File: src/rtl/mem_port_arbiter_pkg.sv
// mem_port_arbiter_pkg: shared FSM encodings and default bus widths for the IF/MEM memory arbiter.
package mem_port_arbiter_pkg;

   localparam int DEF_ADDR_W = 32;
   localparam int DEF_DATA_W = 32;

   typedef enum logic [1:0] {
      ARB_IDLE   = 2'd0,
      ARB_BUSY_I = 2'd1,
      ARB_BUSY_D = 2'd2
   } arb_state_t;

   function automatic arb_state_t busy_state(input logic is_d);
      return is_d ? ARB_BUSY_D : ARB_BUSY_I;
   endfunction

endpackage

File: src/rtl/mem_port_arbiter_if.sv
// mem_port_arbiter_if: fetch port, data port and memory port of the unified-memory arbiter.
interface mem_port_arbiter_if
   import mem_port_arbiter_pkg::*;
#(
   parameter int ADDR_W = DEF_ADDR_W,
   parameter int DATA_W = DEF_DATA_W
);

   logic              if_req;
   logic [ADDR_W-1:0] if_addr;
   logic              if_ready;
   logic [DATA_W-1:0] if_rdata;
   logic              d_req;
   logic              d_we;
   logic [ADDR_W-1:0] d_addr;
   logic [DATA_W-1:0] d_wdata;
   logic              d_ready;
   logic [DATA_W-1:0] d_rdata;
   logic              mem_req;
   logic              mem_we;
   logic [ADDR_W-1:0] mem_addr;
   logic [DATA_W-1:0] mem_wdata;
   logic              mem_ack;
   logic [DATA_W-1:0] mem_rdata;
   logic              bus_err;

   // slave: the arbiter itself; master: the pipeline stages plus the memory model
   modport slave (
      input  if_req, if_addr, d_req, d_we, d_addr, d_wdata, mem_ack, mem_rdata,
      output if_ready, if_rdata, d_ready, d_rdata, mem_req, mem_we, mem_addr, mem_wdata, bus_err
   );

   modport master (
      output if_req, if_addr, d_req, d_we, d_addr, d_wdata, mem_ack, mem_rdata,
      input  if_ready, if_rdata, d_ready, d_rdata, mem_req, mem_we, mem_addr, mem_wdata, bus_err
   );

endinterface

File: src/rtl/mem_port_arbiter_bus_watchdog.sv
// bus_watchdog: counts stalled busy cycles and flags expiry on the TIMEOUT-th one.
module bus_watchdog #(
   parameter int TIMEOUT = 16
) (
   input  logic clk,
   input  logic rst,
   input  logic clear,
   input  logic enable,
   output logic expire
);

   localparam int W = $clog2(TIMEOUT);
   localparam logic [W-1:0] LAST = W'(TIMEOUT - 1);

   logic [W-1:0] wd_cnt;

   assign expire = wd_cnt == LAST;

   always_ff @(posedge clk or posedge rst) begin
      if (rst) wd_cnt <= '0;
      else if (clear) wd_cnt <= '0;
      else if (enable && !expire) wd_cnt <= wd_cnt + 1'b1;
   end

endmodule

File: src/rtl/mem_port_arbiter.sv
// mem_port_arbiter: shares one single-port memory between fetch and data, data first with fetch anti-starvation.
module mem_port_arbiter
   import mem_port_arbiter_pkg::*;
#(
   parameter int ADDR_W     = DEF_ADDR_W,
   parameter int DATA_W     = DEF_DATA_W,
   parameter int STARVE_MAX = 4,
   parameter int TIMEOUT    = 16
) (
   input logic clk,
   input logic rst,
   mem_port_arbiter_if.slave bus
);

   localparam int SW = $clog2(STARVE_MAX + 1);
   localparam logic [SW-1:0] S_MAX = SW'(STARVE_MAX);

   arb_state_t        state;
   logic [SW-1:0]     starve_cnt;
   logic              idle;
   logic              expire;
   logic              done;
   logic              grant_d;
   logic              grant_i;
   logic [ADDR_W-1:0] win_addr;
   logic [DATA_W-1:0] win_wdata;

   assign idle      = state == ARB_IDLE;
   assign grant_d   = idle && bus.d_req && !(bus.if_req && starve_cnt == S_MAX);
   assign grant_i   = idle && !grant_d && bus.if_req;
   assign win_addr  = grant_d ? bus.d_addr : bus.if_addr;
   assign win_wdata = grant_d ? bus.d_wdata : '0;

   // an ack in the expiry cycle completes normally; only a silent expiry is an error
   assign done         = !idle && (bus.mem_ack || expire);
   assign bus.if_ready = done && state == ARB_BUSY_I;
   assign bus.d_ready  = done && state == ARB_BUSY_D;
   assign bus.if_rdata = (bus.if_ready && bus.mem_ack) ? bus.mem_rdata : '0;
   assign bus.d_rdata  = (bus.d_ready && bus.mem_ack) ? bus.mem_rdata : '0;

   bus_watchdog #(.TIMEOUT(TIMEOUT)) u_wd (
      .clk   (clk),
      .rst   (rst),
      .clear (idle),
      .enable(!idle && !bus.mem_ack),
      .expire(expire)
   );

   always_ff @(posedge clk or posedge rst) begin
      if (rst) begin
         state         <= ARB_IDLE;
         starve_cnt    <= '0;
         bus.mem_req   <= 1'b0;
         bus.mem_we    <= 1'b0;
         bus.mem_addr  <= '0;
         bus.mem_wdata <= '0;
         bus.bus_err   <= 1'b0;
      end else if (grant_d || grant_i) begin
         state         <= busy_state(grant_d);
         bus.mem_req   <= 1'b1;
         bus.mem_we    <= grant_d && bus.d_we;
         bus.mem_addr  <= win_addr;
         bus.mem_wdata <= win_wdata;
         // a data win only ever counts up while starve_cnt is below S_MAX, so no wrap
         starve_cnt    <= (grant_d && bus.if_req) ? starve_cnt + 1'b1 : '0;
      end else if (done) begin
         state       <= ARB_IDLE;
         bus.mem_req <= 1'b0;
         if (!bus.mem_ack) bus.bus_err <= 1'b1;
      end
   end

endmodule

File: src/flat_wrapper.sv
// flat-port wrapper written by rule: the top's interface ports become plain ports
module mem_port_arbiter_flat import mem_port_arbiter_pkg::*;
#(
   parameter int ADDR_W     = DEF_ADDR_W,
   parameter int DATA_W     = DEF_DATA_W,
   parameter int STARVE_MAX = 4,
   parameter int TIMEOUT    = 16
)
  (clk, rst, bus_if_req, bus_if_addr, bus_d_req, bus_d_we, bus_d_addr, bus_d_wdata, bus_mem_ack, bus_mem_rdata, bus_if_ready, bus_if_rdata, bus_d_ready, bus_d_rdata, bus_mem_req, bus_mem_we, bus_mem_addr, bus_mem_wdata, bus_bus_err);
  mem_port_arbiter_if #(.ADDR_W(ADDR_W), .DATA_W(DATA_W)) bus_i ();
  input logic clk;
  input logic rst;
  input wire logic [$bits(bus_i.if_req)-1:0] bus_if_req;
  input wire logic [$bits(bus_i.if_addr)-1:0] bus_if_addr;
  input wire logic [$bits(bus_i.d_req)-1:0] bus_d_req;
  input wire logic [$bits(bus_i.d_we)-1:0] bus_d_we;
  input wire logic [$bits(bus_i.d_addr)-1:0] bus_d_addr;
  input wire logic [$bits(bus_i.d_wdata)-1:0] bus_d_wdata;
  input wire logic [$bits(bus_i.mem_ack)-1:0] bus_mem_ack;
  input wire logic [$bits(bus_i.mem_rdata)-1:0] bus_mem_rdata;
  output wire logic [$bits(bus_i.if_ready)-1:0] bus_if_ready;
  output wire logic [$bits(bus_i.if_rdata)-1:0] bus_if_rdata;
  output wire logic [$bits(bus_i.d_ready)-1:0] bus_d_ready;
  output wire logic [$bits(bus_i.d_rdata)-1:0] bus_d_rdata;
  output wire logic [$bits(bus_i.mem_req)-1:0] bus_mem_req;
  output wire logic [$bits(bus_i.mem_we)-1:0] bus_mem_we;
  output wire logic [$bits(bus_i.mem_addr)-1:0] bus_mem_addr;
  output wire logic [$bits(bus_i.mem_wdata)-1:0] bus_mem_wdata;
  output wire logic [$bits(bus_i.bus_err)-1:0] bus_bus_err;
  assign bus_i.if_req = bus_if_req;
  assign bus_i.if_addr = bus_if_addr;
  assign bus_i.d_req = bus_d_req;
  assign bus_i.d_we = bus_d_we;
  assign bus_i.d_addr = bus_d_addr;
  assign bus_i.d_wdata = bus_d_wdata;
  assign bus_i.mem_ack = bus_mem_ack;
  assign bus_i.mem_rdata = bus_mem_rdata;
  assign bus_if_ready = bus_i.if_ready;
  assign bus_if_rdata = bus_i.if_rdata;
  assign bus_d_ready = bus_i.d_ready;
  assign bus_d_rdata = bus_i.d_rdata;
  assign bus_mem_req = bus_i.mem_req;
  assign bus_mem_we = bus_i.mem_we;
  assign bus_mem_addr = bus_i.mem_addr;
  assign bus_mem_wdata = bus_i.mem_wdata;
  assign bus_bus_err = bus_i.bus_err;
  mem_port_arbiter #(.ADDR_W(ADDR_W), .DATA_W(DATA_W), .STARVE_MAX(STARVE_MAX), .TIMEOUT(TIMEOUT)) u_core (.clk(clk), .rst(rst), .bus(bus_i));
endmodule
File: config.mk
export PLATFORM = ihp-sg13g2
export DESIGN_NAME = mem_port_arbiter_flat
export DESIGN_NICKNAME = d
export VERILOG_FILES = /design/src/rtl/mem_port_arbiter_pkg.sv /design/src/rtl/mem_port_arbiter_if.sv /design/src/rtl/mem_port_arbiter_bus_watchdog.sv /design/src/rtl/mem_port_arbiter.sv /design/src/flat_wrapper.sv
export SDC_FILE = /design/constraint.sdc
export NUM_CORES = 1
export LEC_CHECK = 0
export BUFFER_PORTS_ARGS = -buffer_cell sg13g2_buf_2
export CORE_MARGIN = 25
export CORE_UTILIZATION = 31
export CTS_CLUSTER_SIZE = 5
export DETAILED_ROUTE_END_ITERATION = 8
export GPL_TIMING_DRIVEN = 0
export PLACE_DENSITY = 0.66
export SYNTH_ARGS = -nofsm -noshare
export SYNTH_HDL_FRONTEND = slang
export SYNTH_HIERARCHICAL = 1
export SYNTH_SLANG_ARGS = --single-unit
File: constraint.sdc
create_clock -name clk -period 2 [get_ports clk]
set_input_delay 0 -clock clk [delete_from_list [all_inputs] [get_ports clk]]
set_output_delay 0 -clock clk [all_outputs]
set_load 0.005 [all_outputs]
Word level (Yosys, flattened, before mapping)
Cells that the tools add are included.
{"block": "op_classes", "add_sub_neg": 2, "n_eq_ne": 4, "muxes": 12, "bitwise_logic": 2, "reduce_logical": 25}
{"cell": "32-bit two-way mux", "count": 4}
{"cell": "1-bit logical AND", "count": 14}
{"cell": "4-bit two-way mux", "count": 2}
{"cell": "2-bit two-way mux", "count": 3}
{"cell": "1-bit zero test", "count": 5}
{"cell": "4-bit by 1-bit adder with 4-bit output (second input constant)", "count": 1}
{"cell": "4-bit equality test (second input constant)", "count": 1}
{"cell": "2-bit nonzero test", "count": 2}
{"cell": "3-bit by 1-bit adder with 3-bit output (second input constant)", "count": 1}
{"cell": "3-bit equality test (second input constant)", "count": 1}
{"cell": "3-bit two-way mux", "count": 1}
{"cell": "3-bit AND reduction", "count": 1}
{"cell": "2-bit by 1-bit equality test with 1-bit output (second input constant)", "count": 1}
{"cell": "2-bit equality test (second input constant)", "count": 1}
{"cell": "2-bit zero test", "count": 1}
{"cell": "1-bit logical OR", "count": 2}
{"cell": "1-bit two-way mux", "count": 2}
{"cell": "1-bit NOT", "count": 2}
{"block": "totals", "ff_bits": 76, "inputBits": 134, "output_inout_bits": 133, "elab_cells": 53}

Logic depth before layout (Yosys ltp)
Gate-level depths: netlist (run 1).
{"block": "depth", "word_depth": 10, "mapped_depth": 6, "ltp_nobuf": 5}

By module
The synthesis (run 1) kept the hierarchy.
{"mod": "mem_port_arbiter", "n_inst": 1, "cells_per_inst": 325, "area_per_inst_um2": 6606.2, "seq_area_each_um2": 3527.2}
{"mod": "bus_watchdog", "n_inst": 1, "cells_per_inst": 22, "area_per_inst_um2": 362.9, "seq_area_each_um2": 196.0}

Worst setup path after synthesis (run 1)
Ideal clock, no wire load.
{"block": "synth_timing", "kind": "register -> register", "from": "reg u_core.state[1]", "to": "reg, netlist name u_core/bus.mem_addr[10]", "setup_ns": 0.122, "arrival_ns": 0.892, "required_ns": 1.878, "setup_slack_ns": 0.986, "stages_incl_launch_ff": 6, "n_path_buf": 1, "period_less_slack_ns": 1.014, "path_cell_list": "dfrbpq_1 nor2_2 nand2_1 a21oi_2 buf_2 mux2_1"}
{"block": "synth_via", "elab_chain_cells": 7, "elab_cells_between_ends": 8, "cone_classes": "mux: 1; reduce/logical: 7"}
{"item": "start: declaration", "line_no": "mem_port_arbiter.sv:18", "source": "arb_state_t state;"}
{"item": "start signal: assignment", "line_no": "mem_port_arbiter.sv:59", "source": "state <= busy_state(grant_d);"}
{"item": "2-bit zero test *", "line_no": "mem_port_arbiter.sv:28", "source": "assign idle = state == ARB_IDLE;"}
{"item": "net u_core.idle", "line_no": "mem_port_arbiter.sv:20", "source": "logic idle;"}
{"item": "1-bit logical AND (2 in series)", "line_no": "mem_port_arbiter.sv:29", "source": "assign grant_d = idle && bus.d_req && !(bus.if_req && starve_cnt == S_MAX);"}
{"item": "1-bit zero test", "line_no": "mem_port_arbiter.sv:30", "source": "assign grant_i = idle && !grant_d && bus.if_req;"}
{"item": "1-bit logical AND (2 in series)", "line_no": "mem_port_arbiter.sv:30"}
{"item": "1-bit logical OR", "line_no": "mem_port_arbiter.sv:58", "source": "end else if (grant_d || grant_i) begin"}
Mark *: on every way through the listed nets, which the timed path passes. The rest lies on a longest branch.
A chain may end at the register's enable or synchronous reset.

Worst setup path after layout (run 1)
{"block": "layout_timing", "from": "reg u_core.state[1]", "to": "reg, netlist name u_core/bus.mem_addr[18]"}
{"block": "layout_via", "elab_chain_cells": 7, "elab_cells_between_ends": 8, "cone_classes": "mux: 1; reduce/logical: 7"}
{"item": "2-bit zero test *", "line_no": "mem_port_arbiter.sv:28"}
{"item": "net u_core.idle", "line_no": "mem_port_arbiter.sv:20"}
{"item": "1-bit logical AND (2 in series)", "line_no": "mem_port_arbiter.sv:29"}
{"item": "1-bit zero test", "line_no": "mem_port_arbiter.sv:30"}
{"item": "1-bit logical AND (2 in series)", "line_no": "mem_port_arbiter.sv:30"}
{"item": "1-bit logical OR", "line_no": "mem_port_arbiter.sv:58"}
Marks and branches as above.

==> impl_metrics.json, run 1 <==
{
  "p_leak_nw": 751,
  "crit_required_ns": 2.17,
  "multi_input_area_sq_um": 2950,
  "diodes": 0,
  "cts_sinks": 76,
  "status": "finished with violations",
  "die_h_um": 200,
  "num-fill-cells": 1163,
  "synth.ff_latch_count": 76,
  "path_delay_family": "buffers and inverters",
  "yosysWarnings": 5,
  "utilization_pct": 54.4,
  "slew_headroom_pct": 89.2,
  "cap_violations": 0,
  "worst_path_largest_cell_delay_ns": 0.38,
  "grt_antenna_before_repair": 0,
  "gp_congestion": 0.673,
  "synth.distinct_cells": 26,
  "r2r_cells": 8,
  "clk_latency_ns": 0.29,
  "layout_setup_ws_ns": 0.145,
  "ir_worst_vdd_uv": 13000,
  "syn_inst": 347,
  "cts_setup_buffers": 0,
  "r2r-start": "u_core/state[1]",
  "ys_seq_area_share_pct": 53.4,
  "combPwrFrac_pct": 36.6,
  "dp_hpwl_mm": 19.8,
  "setup_violations": 0,
  "rrSetupSlack_ns": 0.15,
  "finalPower_w": 0.00792,
  "clock_skew_ns": 0.00398,
  "path_max_fanout": 8,
  "final_max_slew_viol_count": 0,
  "htree_levels": 4,
  "drt_first_pass_iters": 4,
  "fin_crit_sh_pct": 92.7,
  "period_minus_slack_ns": 1.85,
  "cp_slowest_cell": "dlygate4sd3_1",
  "drive_above_1_share_pct": 39.2,
  "clk_path_buf_depth": 2,
  "p_sw_share_pct": 22.9,
  "root_buffer": "buf_8",
  "rsz0062_at_grt": "no",
  "drt_iter0_drc": 153,
  "grt_pass1_wl_mm": 34.9,
  "fanout_violations": 1,
  "holdPathEnd": "u_core/bus.mem_addr[22]",
  "grt_pass1_vias": 4322,
  "drt_wl_total_mm": 24.8,
  "final_hold_viol_count": 0,
  "critPathBufInv": 4,
  "min-delay-start": "bus_if_addr[22]",
  "grt_usage_pct": 8.03,
  "placed_cells": 644,
  "arrival_ns": 2.03,
  "wl_metal3_mm": 11.7,
  "wl_metal4_um": 218,
  "power.switching_w": 0.00181,
  "cts_made_buffers": 17,
  "fin_setup_tns_ns": 0,
  "portBuffers": 266,
  "hp-class": "input pin to flop",
  "core_sq_um": 22000,
  "vias_per_cell": 5.19,
  "ant_nets": 0,
  "seqCellArea_sq_um": 3720,
  "final_cell_mix": "buf_2, and2_1, dlygate4sd3_1",
  "netlist_area_sq_um": 6970,
  "syn_area_per_cell_sq_um": 20.1,
  "drc": 0,
  "top_level_ports": 267,
  "rows": 39,
  "cts_tree": "built",
  "wl_per_cell_um": 32.5,
  "grt_max_degree": 17,
  "pwr-share-clk_pct": 21.5,
  "vias": 3958,
  "intPower_w": 0.00610,
  "r2r-end": "u_core/bus.mem_addr[18]",
  "synth_nets": 481,
  "endpoint_kind": "flop",
  "wl_metal2_mm": 12.8,
  "nWellTaps": 0,
  "stdcell_count": 763,
  "post-place-ws_ns": 0.222,
  "ys.flop_type": "dfrbpq_1",
  "pwr-share-seq_pct": 41.9,
  "powerDensity_nw_per_um2": 662,
  "clkTransAtPathRegs_ns": 0.03,
  "start_util_pct": 31.7,
  "startpoint_type": "flop",
  "grt_overflow_total": 0,
  "die_area_sq_um": 40000,
  "crit_chain": "nor2_2, buf_1, nand2_2, buf_8, buf_1, mux2_1, mux2_1, dlygate4sd3_1",
  "fin_nets": 895,
  "crit_start": "u_core/state[1]",
  "die_w_um": 200,
  "fmax_mhz": 539,
  "violations": "fanout limit",
  "synthToLayoutAreaGrowth_pct": 71.7,
  "min_path_cells": 3,
  "crit_type": "flop to flop",
  "worstMarginPinSlew_ns": 0.271,
  "mostFrequentLayoutCell": "buf_2"
}
==> worst min-delay path: stages <==
cell    delay (ns)
buf_2         0.05
mux2_1        0.09
mux2_1        0.10
==> what timing repair did <==
action / in CTS / in global routing
hold buffers: 96 / 0
resized for setup: 0 / 2
endpoints found under the setup margin: 0 / 4
endpoints found under the hold margin: 73 / 0
==> area by class of cell <==
type                       count  share of cell area [%]
clock inverter                 4                   0.182
inverter                       5                   0.227
clock buffer                  17                    6.26
sequential                    76                    31.1
buffer                        22                    2.24
multi-input combinational    244                    24.7
timing repair buffer         395                    35.3
==> per-layer routing <==
layer	GRT usage, %	up-vias	share of wire, %
Metal5	0	-	0.0040
Metal4	0	2	0.88
Metal3	13.1	50	47
Metal2	19.8	1850	52
Metal1	-	2056	-
==> per-stage QoR <==
stage	hold WS (ns)	area, sq um
2_1_floorplan	0.0583	6970
3_3_place_gp	0.188	9380
3_5_place_dp	0.189	9610
4_1_cts	0.00266	11900
5_1_grt	0.00410	12000
6_report	0.0167	12000
==> power by group through the flow <==
stage / Combinational [W] / Clock, W / Sequential (W)
6_report: 0.00290 / 0.00170 / 0.00332
3_5_place_dp: 0.00243 / 0 / 0.00333
5_1_grt: 0.00314 / 0.00178 / 0.00337
4_1_cts: 0.00290 / 0.00173 / 0.00332
2_1_floorplan: 0.00129 / 0 / 0.00330
3_3_place_gp: 0.00229 / 0 / 0.00331
==> cells in the mapped netlist, types with 2 or more instances <==
master	instances	area [sq um]
buf_8	5	118
and2_1	99	898
mux2_1	65	1180
buf_1	11	79.8
nand2_1	6	43.5
o21ai_1	4	36.3
nand2b_1	3	27.2
dfrbpq_1	76	3720
nand3_1	2	18.1
nor3_1	2	18.1
nand3b_1	2	25.4
buf_2	3	27.2
buf_4	3	43.5
a21oi_1	4	36.3
nor2b_1	6	54.4
and3_1	2	25.4
nor2_1	5	36.3
inv_1	5	27.2
a21o_1	37	470
==> kinds of logic (layout without fill, tap and decap cells) <==
logic type	count (synthesis)	in the layout	synth area share (%)
AND/OR/NAND/NOR	133	133	17.4
buffers and inverters	27	443	4.24
multiplexers	65	65	16.9
flip-flops	76	76	53.4
AO/OA/AOI/OAI	46	46	7.99
==> how the worst max path moves through the flow <==
stage,end,slack [ns],cells past startpoint
5_1_grt,u_core/bus.mem_addr[11],0.0002,8
2_1_floorplan,u_core/bus.bus_err,0.54,1
3_3_place_gp,u_core/bus.mem_addr[22],-0.03,2
3_5_place_dp,u_core/bus.mem_wdata[21],0.22,9
6_report,u_core/bus.mem_addr[18],0.15,8
4_1_cts,u_core/bus.mem_addr[2],0.05,9
==> sequential cells by signal, summed over array words and instances (netlist names) <==
| signal | cells |
|---|---|
| u_core/bus.bus_err | 1 |
| u_core/bus.mem_addr | 32 |
| u_core/bus.mem_req | 1 |
| u_core/bus.mem_wdata | 32 |
| u_core/bus.mem_we | 1 |
| u_core/starve_cnt | 3 |
| u_core/state | 2 |
| u_core/u_wd/wd_cnt | 4 |
(Power assumes the default switching activity.)
==> run 2: changes to the inputs <==
==> constraint.sdc (replaced) <==
create_clock -name clk -period 2.22 [get_ports clk]
set_input_delay 0 -clock clk [delete_from_list [all_inputs] [get_ports clk]]
set_output_delay 0 -clock clk [all_outputs]
set_load 0.005 [all_outputs]
==> impl_metrics.json, run 2 (same netlist as run 1, synthesis figures left out) <==
{
  "status": "finished with violations",
  "violations": "fanout limit",
  "num-fill-cells": 1164,
  "top_level_ports": 267,
  "rows": 39,
  "final_cell_mix": "buf_2, and2_1, dlygate4sd3_1",
  "core_sq_um": 22000,
  "clk_path_buf_depth": 2,
  "final_max_slew_viol_count": 0,
  "ant_nets": 0,
  "die_area_sq_um": 40000,
  "fin_setup_tns_ns": 0,
  "ctsResizeCount": 0,
  "drt_first_pass_iters": 4,
  "arrival_ns": 2.07,
  "wl_per_cell_um": 32.5,
  "fin_crit_sh_pct": 85.4,
  "critPathBufInv": 5,
  "cts_made_buffers": 17,
  "synthToLayoutAreaGrowth_pct": 71.6,
  "cp_slowest_cell": "dlygate4sd3_1",
  "timing.hold.ws_ns": 0.0159,
  "fmax_mhz": 527,
  "crit_chain": "nor2_2, buf_1, nand2_1, a21oi_2, buf_8, buf_8, buf_1, mux2_1, dlygate4sd3_1",
  "drt_wl_total_mm": 24.8,
  "path_delay_family": "buffers and inverters",
  "root_buffer": "buf_8",
  "worst_path_largest_cell_delay_ns": 0.38,
  "crit_type": "flop to flop",
  "nWellTaps": 0,
  "grt_max_degree": 17,
  "drive_above_1_share_pct": 38.9,
  "die_w_um": 200,
  "clk_latency_ns": 0.29,
  "fin_nets": 895,
  "cap_violations": 0,
  "grt_usage_pct": 8.03,
  "setup_violations": 0,
  "drc": 0,
  "vias_per_cell": 5.19,
  "diodes": 0,
  "rsz0062_at_grt": "no",
  "clock_skew_ns": 0.00368,
  "portBuffers": 266,
  "cts_sinks": 76,
  "grt_pass1_wl_mm": 34.9,
  "gp_congestion": 0.673,
  "ir_worst_vdd_uv": 11700,
  "grt_overflow_total": 0,
  "die_h_um": 200,
  "path_max_fanout": 8,
  "p_leak_nw": 751,
  "clkTransAtPathRegs_ns": 0.03,
  "endpoint_kind": "flop",
  "final_hold_viol_count": 0,
  "rrSetupSlack_ns": 0.32,
  "postCtsHoldBufs": 96,
  "worstMarginPinSlew_ns": 0.271,
  "cts_setup_buffers": 0,
  "top_regs": "u_core/bus.mem_addr: 32 flops, u_core/bus.mem_wdata: 32 flops, u_core/u_wd/wd_cnt: 4 flops",
  "cts_tree": "built",
  "htree_levels": 4,
  "drt_iter0_drc": 139,
  "powerDensity_nw_per_um2": 596,
  "slew_headroom_pct": 89.2,
  "start_util_pct": 31.7,
  "crit_required_ns": 2.39,
  "vias": 3960,
  "mostFrequentLayoutCell": "buf_2",
  "grt_pass1_vias": 4322,
  "grt_antenna_before_repair": 0,
  "hp-class": "input pin to flop",
  "dp_hpwl_mm": 19.8,
  "period_minus_slack_ns": 1.90,
  "fanout_violations": 1,
  "startpoint_type": "flop"
}
-- run 2: changes by cell type in the layout (fill, tap and decap cells not counted) --
cell / delta
buf_2: -2
buf_1: +2
-- run 2: worst paths after layout --
| path | from | cells past startpoint | end |
|---|---|---|---|
| max | u_core/state[1] | 9 | u_core/bus.mem_addr[2] |
| min | bus_if_addr[22] | 3 | u_core/bus.mem_addr[22] |
| max reg2reg | u_core/state[1] | 9 | u_core/bus.mem_addr[2] |
| min reg2reg | u_core/bus.bus_err | 1 | u_core/bus.bus_err |
| max in group asynchronous | rst | 6 | u_core/bus.mem_addr[11] |
| min in group asynchronous | rst | 3 | u_core/u_wd/wd_cnt[0] |
-- run 2: metrics by stage --
step / utilization (%) / worst slack [ns] / power [W] / instances / area [sq um]
after global placement: 42.6 / 0.188 / 0.00505 / 613 / 9380
final: 54.3 / 0.324 / 0.00713 / 763 / 12000
after detailed placement: 43.7 / 0.442 / 0.00518 / 644 / 9610
after CTS: 54.3 / 0.273 / 0.00716 / 761 / 11900
after global routing: 54.3 / 0.153 / 0.00747 / 763 / 12000
after floorplan: - / 0.758 / 0.00413 / 347 / 6970
-- run 2: report_power, final --
| group | internal (W) | switching [W] | total [W] |
|---|---|---|---|
| clock | 0.00108 | 0.000453 | 0.00153 |
| sequential | 0.00276 | 0.000227 | 0.00299 |
| combinational | 0.00165 | 0.000959 | 0.00261 |
-- run 2: worst min-delay path: cells and delay by family --
kind / cells / cell delay, ns
multiplexers: 2 / 0.19
buffers and inverters: 1 / 0.05
-- run 2: cell type report --
class / count / area (sq um) / area share [%]
flip-flops and latches: 76 / 3720 / 31.1
repair buffers: 395 / 4220 / 35.3
clock buffers: 17 / 749 / 6.27
clock inverters: 4 / 21.8 / 0.182
multi-input cells: 244 / 2950 / 24.7
plain buffers: 22 / 269 / 2.25
inverters: 5 / 27.2 / 0.228
-- run 2: routing by layer --
layer	up-vias	GRT usage (%)	wire length, um
Metal1	2057	-	-
Metal2	1861	19.8	12800
Metal3	42	13.1	11700
Metal4	0	0	250
Metal5	-	0	0
==> run 3: changes to the inputs <==
--- a/config.mk
+++ b/config.mk
@@ -11,8 +11,7 @@
 export CTS_CLUSTER_SIZE = 5
 export DETAILED_ROUTE_END_ITERATION = 8
 export GPL_TIMING_DRIVEN = 0
-export PLACE_DENSITY = 0.66
+export PLACE_DENSITY = 0.61
 export SYNTH_ARGS = -nofsm -noshare
 export SYNTH_HDL_FRONTEND = slang
-export SYNTH_HIERARCHICAL = 1
 export SYNTH_SLANG_ARGS = --single-unit
==> impl_metrics.json, run 3 <==
{
  "fanout_violations": 1,
  "clk_path_buf_depth": 2,
  "syn_inst": 422,
  "rsz0062_at_grt": "no",
  "gp_congestion": 0.654,
  "arrival_ns": 2.07,
  "synth_comb_area_leader": "simple AND/OR/NAND/NOR gates",
  "wl_metal3_mm": 12.0,
  "grt_pass1_wl_mm": 38.3,
  "grt_antenna_before_repair": 0,
  "synth.distinct_cells": 25,
  "num-fill-cells": 1206,
  "pwr-share-clk_pct": 21.8,
  "r2r-end": "u_core.bus.mem_addr[10]",
  "ir_worst_vdd_uv": 4160,
  "start_util_pct": 31.7,
  "worstMarginPinSlew_ns": 0.326,
  "period_minus_slack_ns": 1.90,
  "violations": "fanout limit",
  "nWellTaps": 0,
  "drive_above_1_share_pct": 35.1,
  "crit_required_ns": 2.39,
  "grt_max_degree": 17,
  "rrSetupSlack_ns": 0.32,
  "die_w_um": 200,
  "final_cell_mix": "buf_2, nor2_1, dlygate4sd3_1",
  "cts_setup_buffers": 0,
  "synth_top_area_share_pct": 53.1,
  "clock_skew_ns": 0.00459,
  "power.switching_w": 0.00181,
  "die_area_sq_um": 40100,
  "fin_crit_sh_pct": 85.6,
  "endpoint_kind": "flop",
  "grt_usage_pct": 8.69,
  "yosysWarnings": 1,
  "synth.most_common_cell": "nor2_1",
  "synthXorXnorAreaFrac_pct": 0.414,
  "synth_largest_area_cell": "dfrbpq_1",
  "ys_seq_area_share_pct": 53.1,
  "crit_type": "flop to flop",
  "final_max_slew_viol_count": 0,
  "fin_nets": 985,
  "cts_sinks": 76,
  "drt_wl_total_mm": 26.2,
  "path_max_fanout": 8,
  "ant_nets": 0,
  "final_hold_viol_count": 0,
  "htree_levels": 4,
  "combPwrFrac_pct": 37.6,
  "ys.flop_type": "dfrbpq_1",
  "setup_violations": 0,
  "diodes": 0,
  "synth_nets": 556,
  "top_regs": "u_core.bus.mem_addr: 32 flops, u_core.bus.mem_wdata: 32 flops, u_core.u_wd.wd_cnt: 4 flops",
  "clkTransAtPathRegs_ns": 0.03,
  "slew_headroom_pct": 87.0,
  "p_leak_nw": 730,
  "seqCellArea_sq_um": 3720,
  "vias_per_cell": 5.38,
  "intPower_w": 0.00523,
  "wl_metal2_mm": 13.2,
  "top_level_ports": 267,
  "multi_input_area_sq_um": 2930,
  "r2r-start": "u_core.state[1]",
  "portBuffers": 266,
  "status": "finished with violations",
  "hp-class": "input pin to asynchronous set/reset pin",
  "powerDensity_nw_per_um2": 579,
  "syn_area_per_cell_sq_um": 16.6,
  "vias": 4586,
  "startpoint_type": "flop",
  "core_sq_um": 22100,
  "synth.ff_latch_count": 76,
  "fin_setup_tns_ns": 0,
  "drc": 0,
  "grt_overflow_total": 0,
  "yosys.area_share.simple_pct": 26.7,
  "finalPower_w": 0.00704,
  "crit_start": "u_core.state[1]",
  "mostFrequentLayoutCell": "buf_2",
  "root_buffer": "buf_8",
  "fmax_mhz": 526,
  "timing.hold.ws_ns": 0.0417,
  "synthTopCellsByCount": "nor2_1, dfrbpq_1, and2_1, nor2b_1, a21o_1",
  "synthToLayoutAreaGrowth_pct": 73.5,
  "r2r_cells": 10,
  "drt_first_pass_iters": 4,
  "cts_made_buffers": 17,
  "pwr-share-seq_pct": 40.6,
  "p_sw_share_pct": 25.7,
  "cap_violations": 0,
  "cts_tree": "built",
  "die_h_um": 200,
  "synthMuxAreaShare_pct": 0.259,
  "wl_per_cell_um": 30.7,
  "wl_metal4_mm": 1.06,
  "rows": 39,
  "grt_pass1_vias": 4959,
  "drt_iter0_drc": 308,
  "dp_hpwl_mm": 20.7,
  "synth_area_leaders": "dfrbpq_1, nor2_1, and2_1",
  "clk_latency_ns": 0.29,
  "synth_compound_area_share_pct": 14.5,
  "netlist_area_sq_um": 7010
}
[run 3: cells by family (layout without fill, tap and decap cells)]
group,Yosys count,in the layout
buffers and inverters,40,471
XOR/XNOR,2,2
flip-flops,76,76
multiplexers,1,1
AND/OR/NAND/NOR,226,226
AO/OA/AOI/OAI,77,77
[run 3: worst max path at each step]
stage | end | slack [ns] | cells after the start
after floorplan | u_core.bus.bus_err | 0.69 | 1
after global placement | u_core.bus.mem_addr[0] | 0.08 | 2
after detailed placement | u_core.bus.mem_addr[21] | 0.59 | 9
after CTS | u_core.bus.mem_addr[10] | 0.21 | 10
after global routing | u_core.bus.mem_addr[11] | 0.1 | 10
final | u_core.bus.mem_addr[10] | 0.32 | 10
[run 3: stage by stage]
| step | setup slack, ns | instance area (sq um) | instances | util [%] |
|---|---|---|---|---|
| detailed placement | 0.592 | 9730 | 731 | 44.1 |
| finish | 0.319 | 12200 | 853 | 55.0 |
| global route | 0.0961 | 12200 | 853 | 55.0 |
| global placement | 0.0839 | 9420 | 688 | 42.7 |
| floorplan | 0.691 | 7010 | 422 | - |
| CTS | 0.213 | 12200 | 853 | 55.0 |
[run 3: area by class of cell]
cell class | instances | share of cell area (%)
buffer | 34 | 2.60
clock buffer | 17 | 6.17
clock inverter | 4 | 0.179
inverter | 6 | 0.269
multi-input combinational | 306 | 24.1
sequential | 76 | 30.6
timing repair buffer | 410 | 36.0
[run 3: power groups by stage]
stage	Clock, W	Sequential, W	Combinational [W]
after floorplan	0	0.00284	0.00105
after CTS	0.00156	0.00285	0.00263
after global routing	0.00161	0.00290	0.00292
after detailed placement	0	0.00286	0.00214
final	0.00154	0.00286	0.00264
after global placement	0	0.00286	0.00198
[run 3: per-layer routing]
layer,share of wire [%],vias to the layer above,track usage [%]
Metal5,0.027,-,0
Metal4,4.0,2,0.424
Metal3,46,127,13.7
Metal2,50,2128,21.5
Metal1,-,2329,-
[run 3: worst max-delay path, cell delays in order (launching register included)]
cell,delay (ns)
dfrbpq_1,0.22
or2_1,0.13
buf_1,0.11
nor2_2,0.16
buf_2,0.13
buf_2,0.15
buf_8,0.11
buf_1,0.17
nor2_1,0.08
a221oi_1,0.12
dlygate4sd3_1,0.42
[run 3: timing repair]
action                                 in CTS  in global routing
setup endpoints to repair                   0                  1
hold buffers                              101                  0
gates resized for setup                     0                  1
endpoints found under the hold margin      69                  0
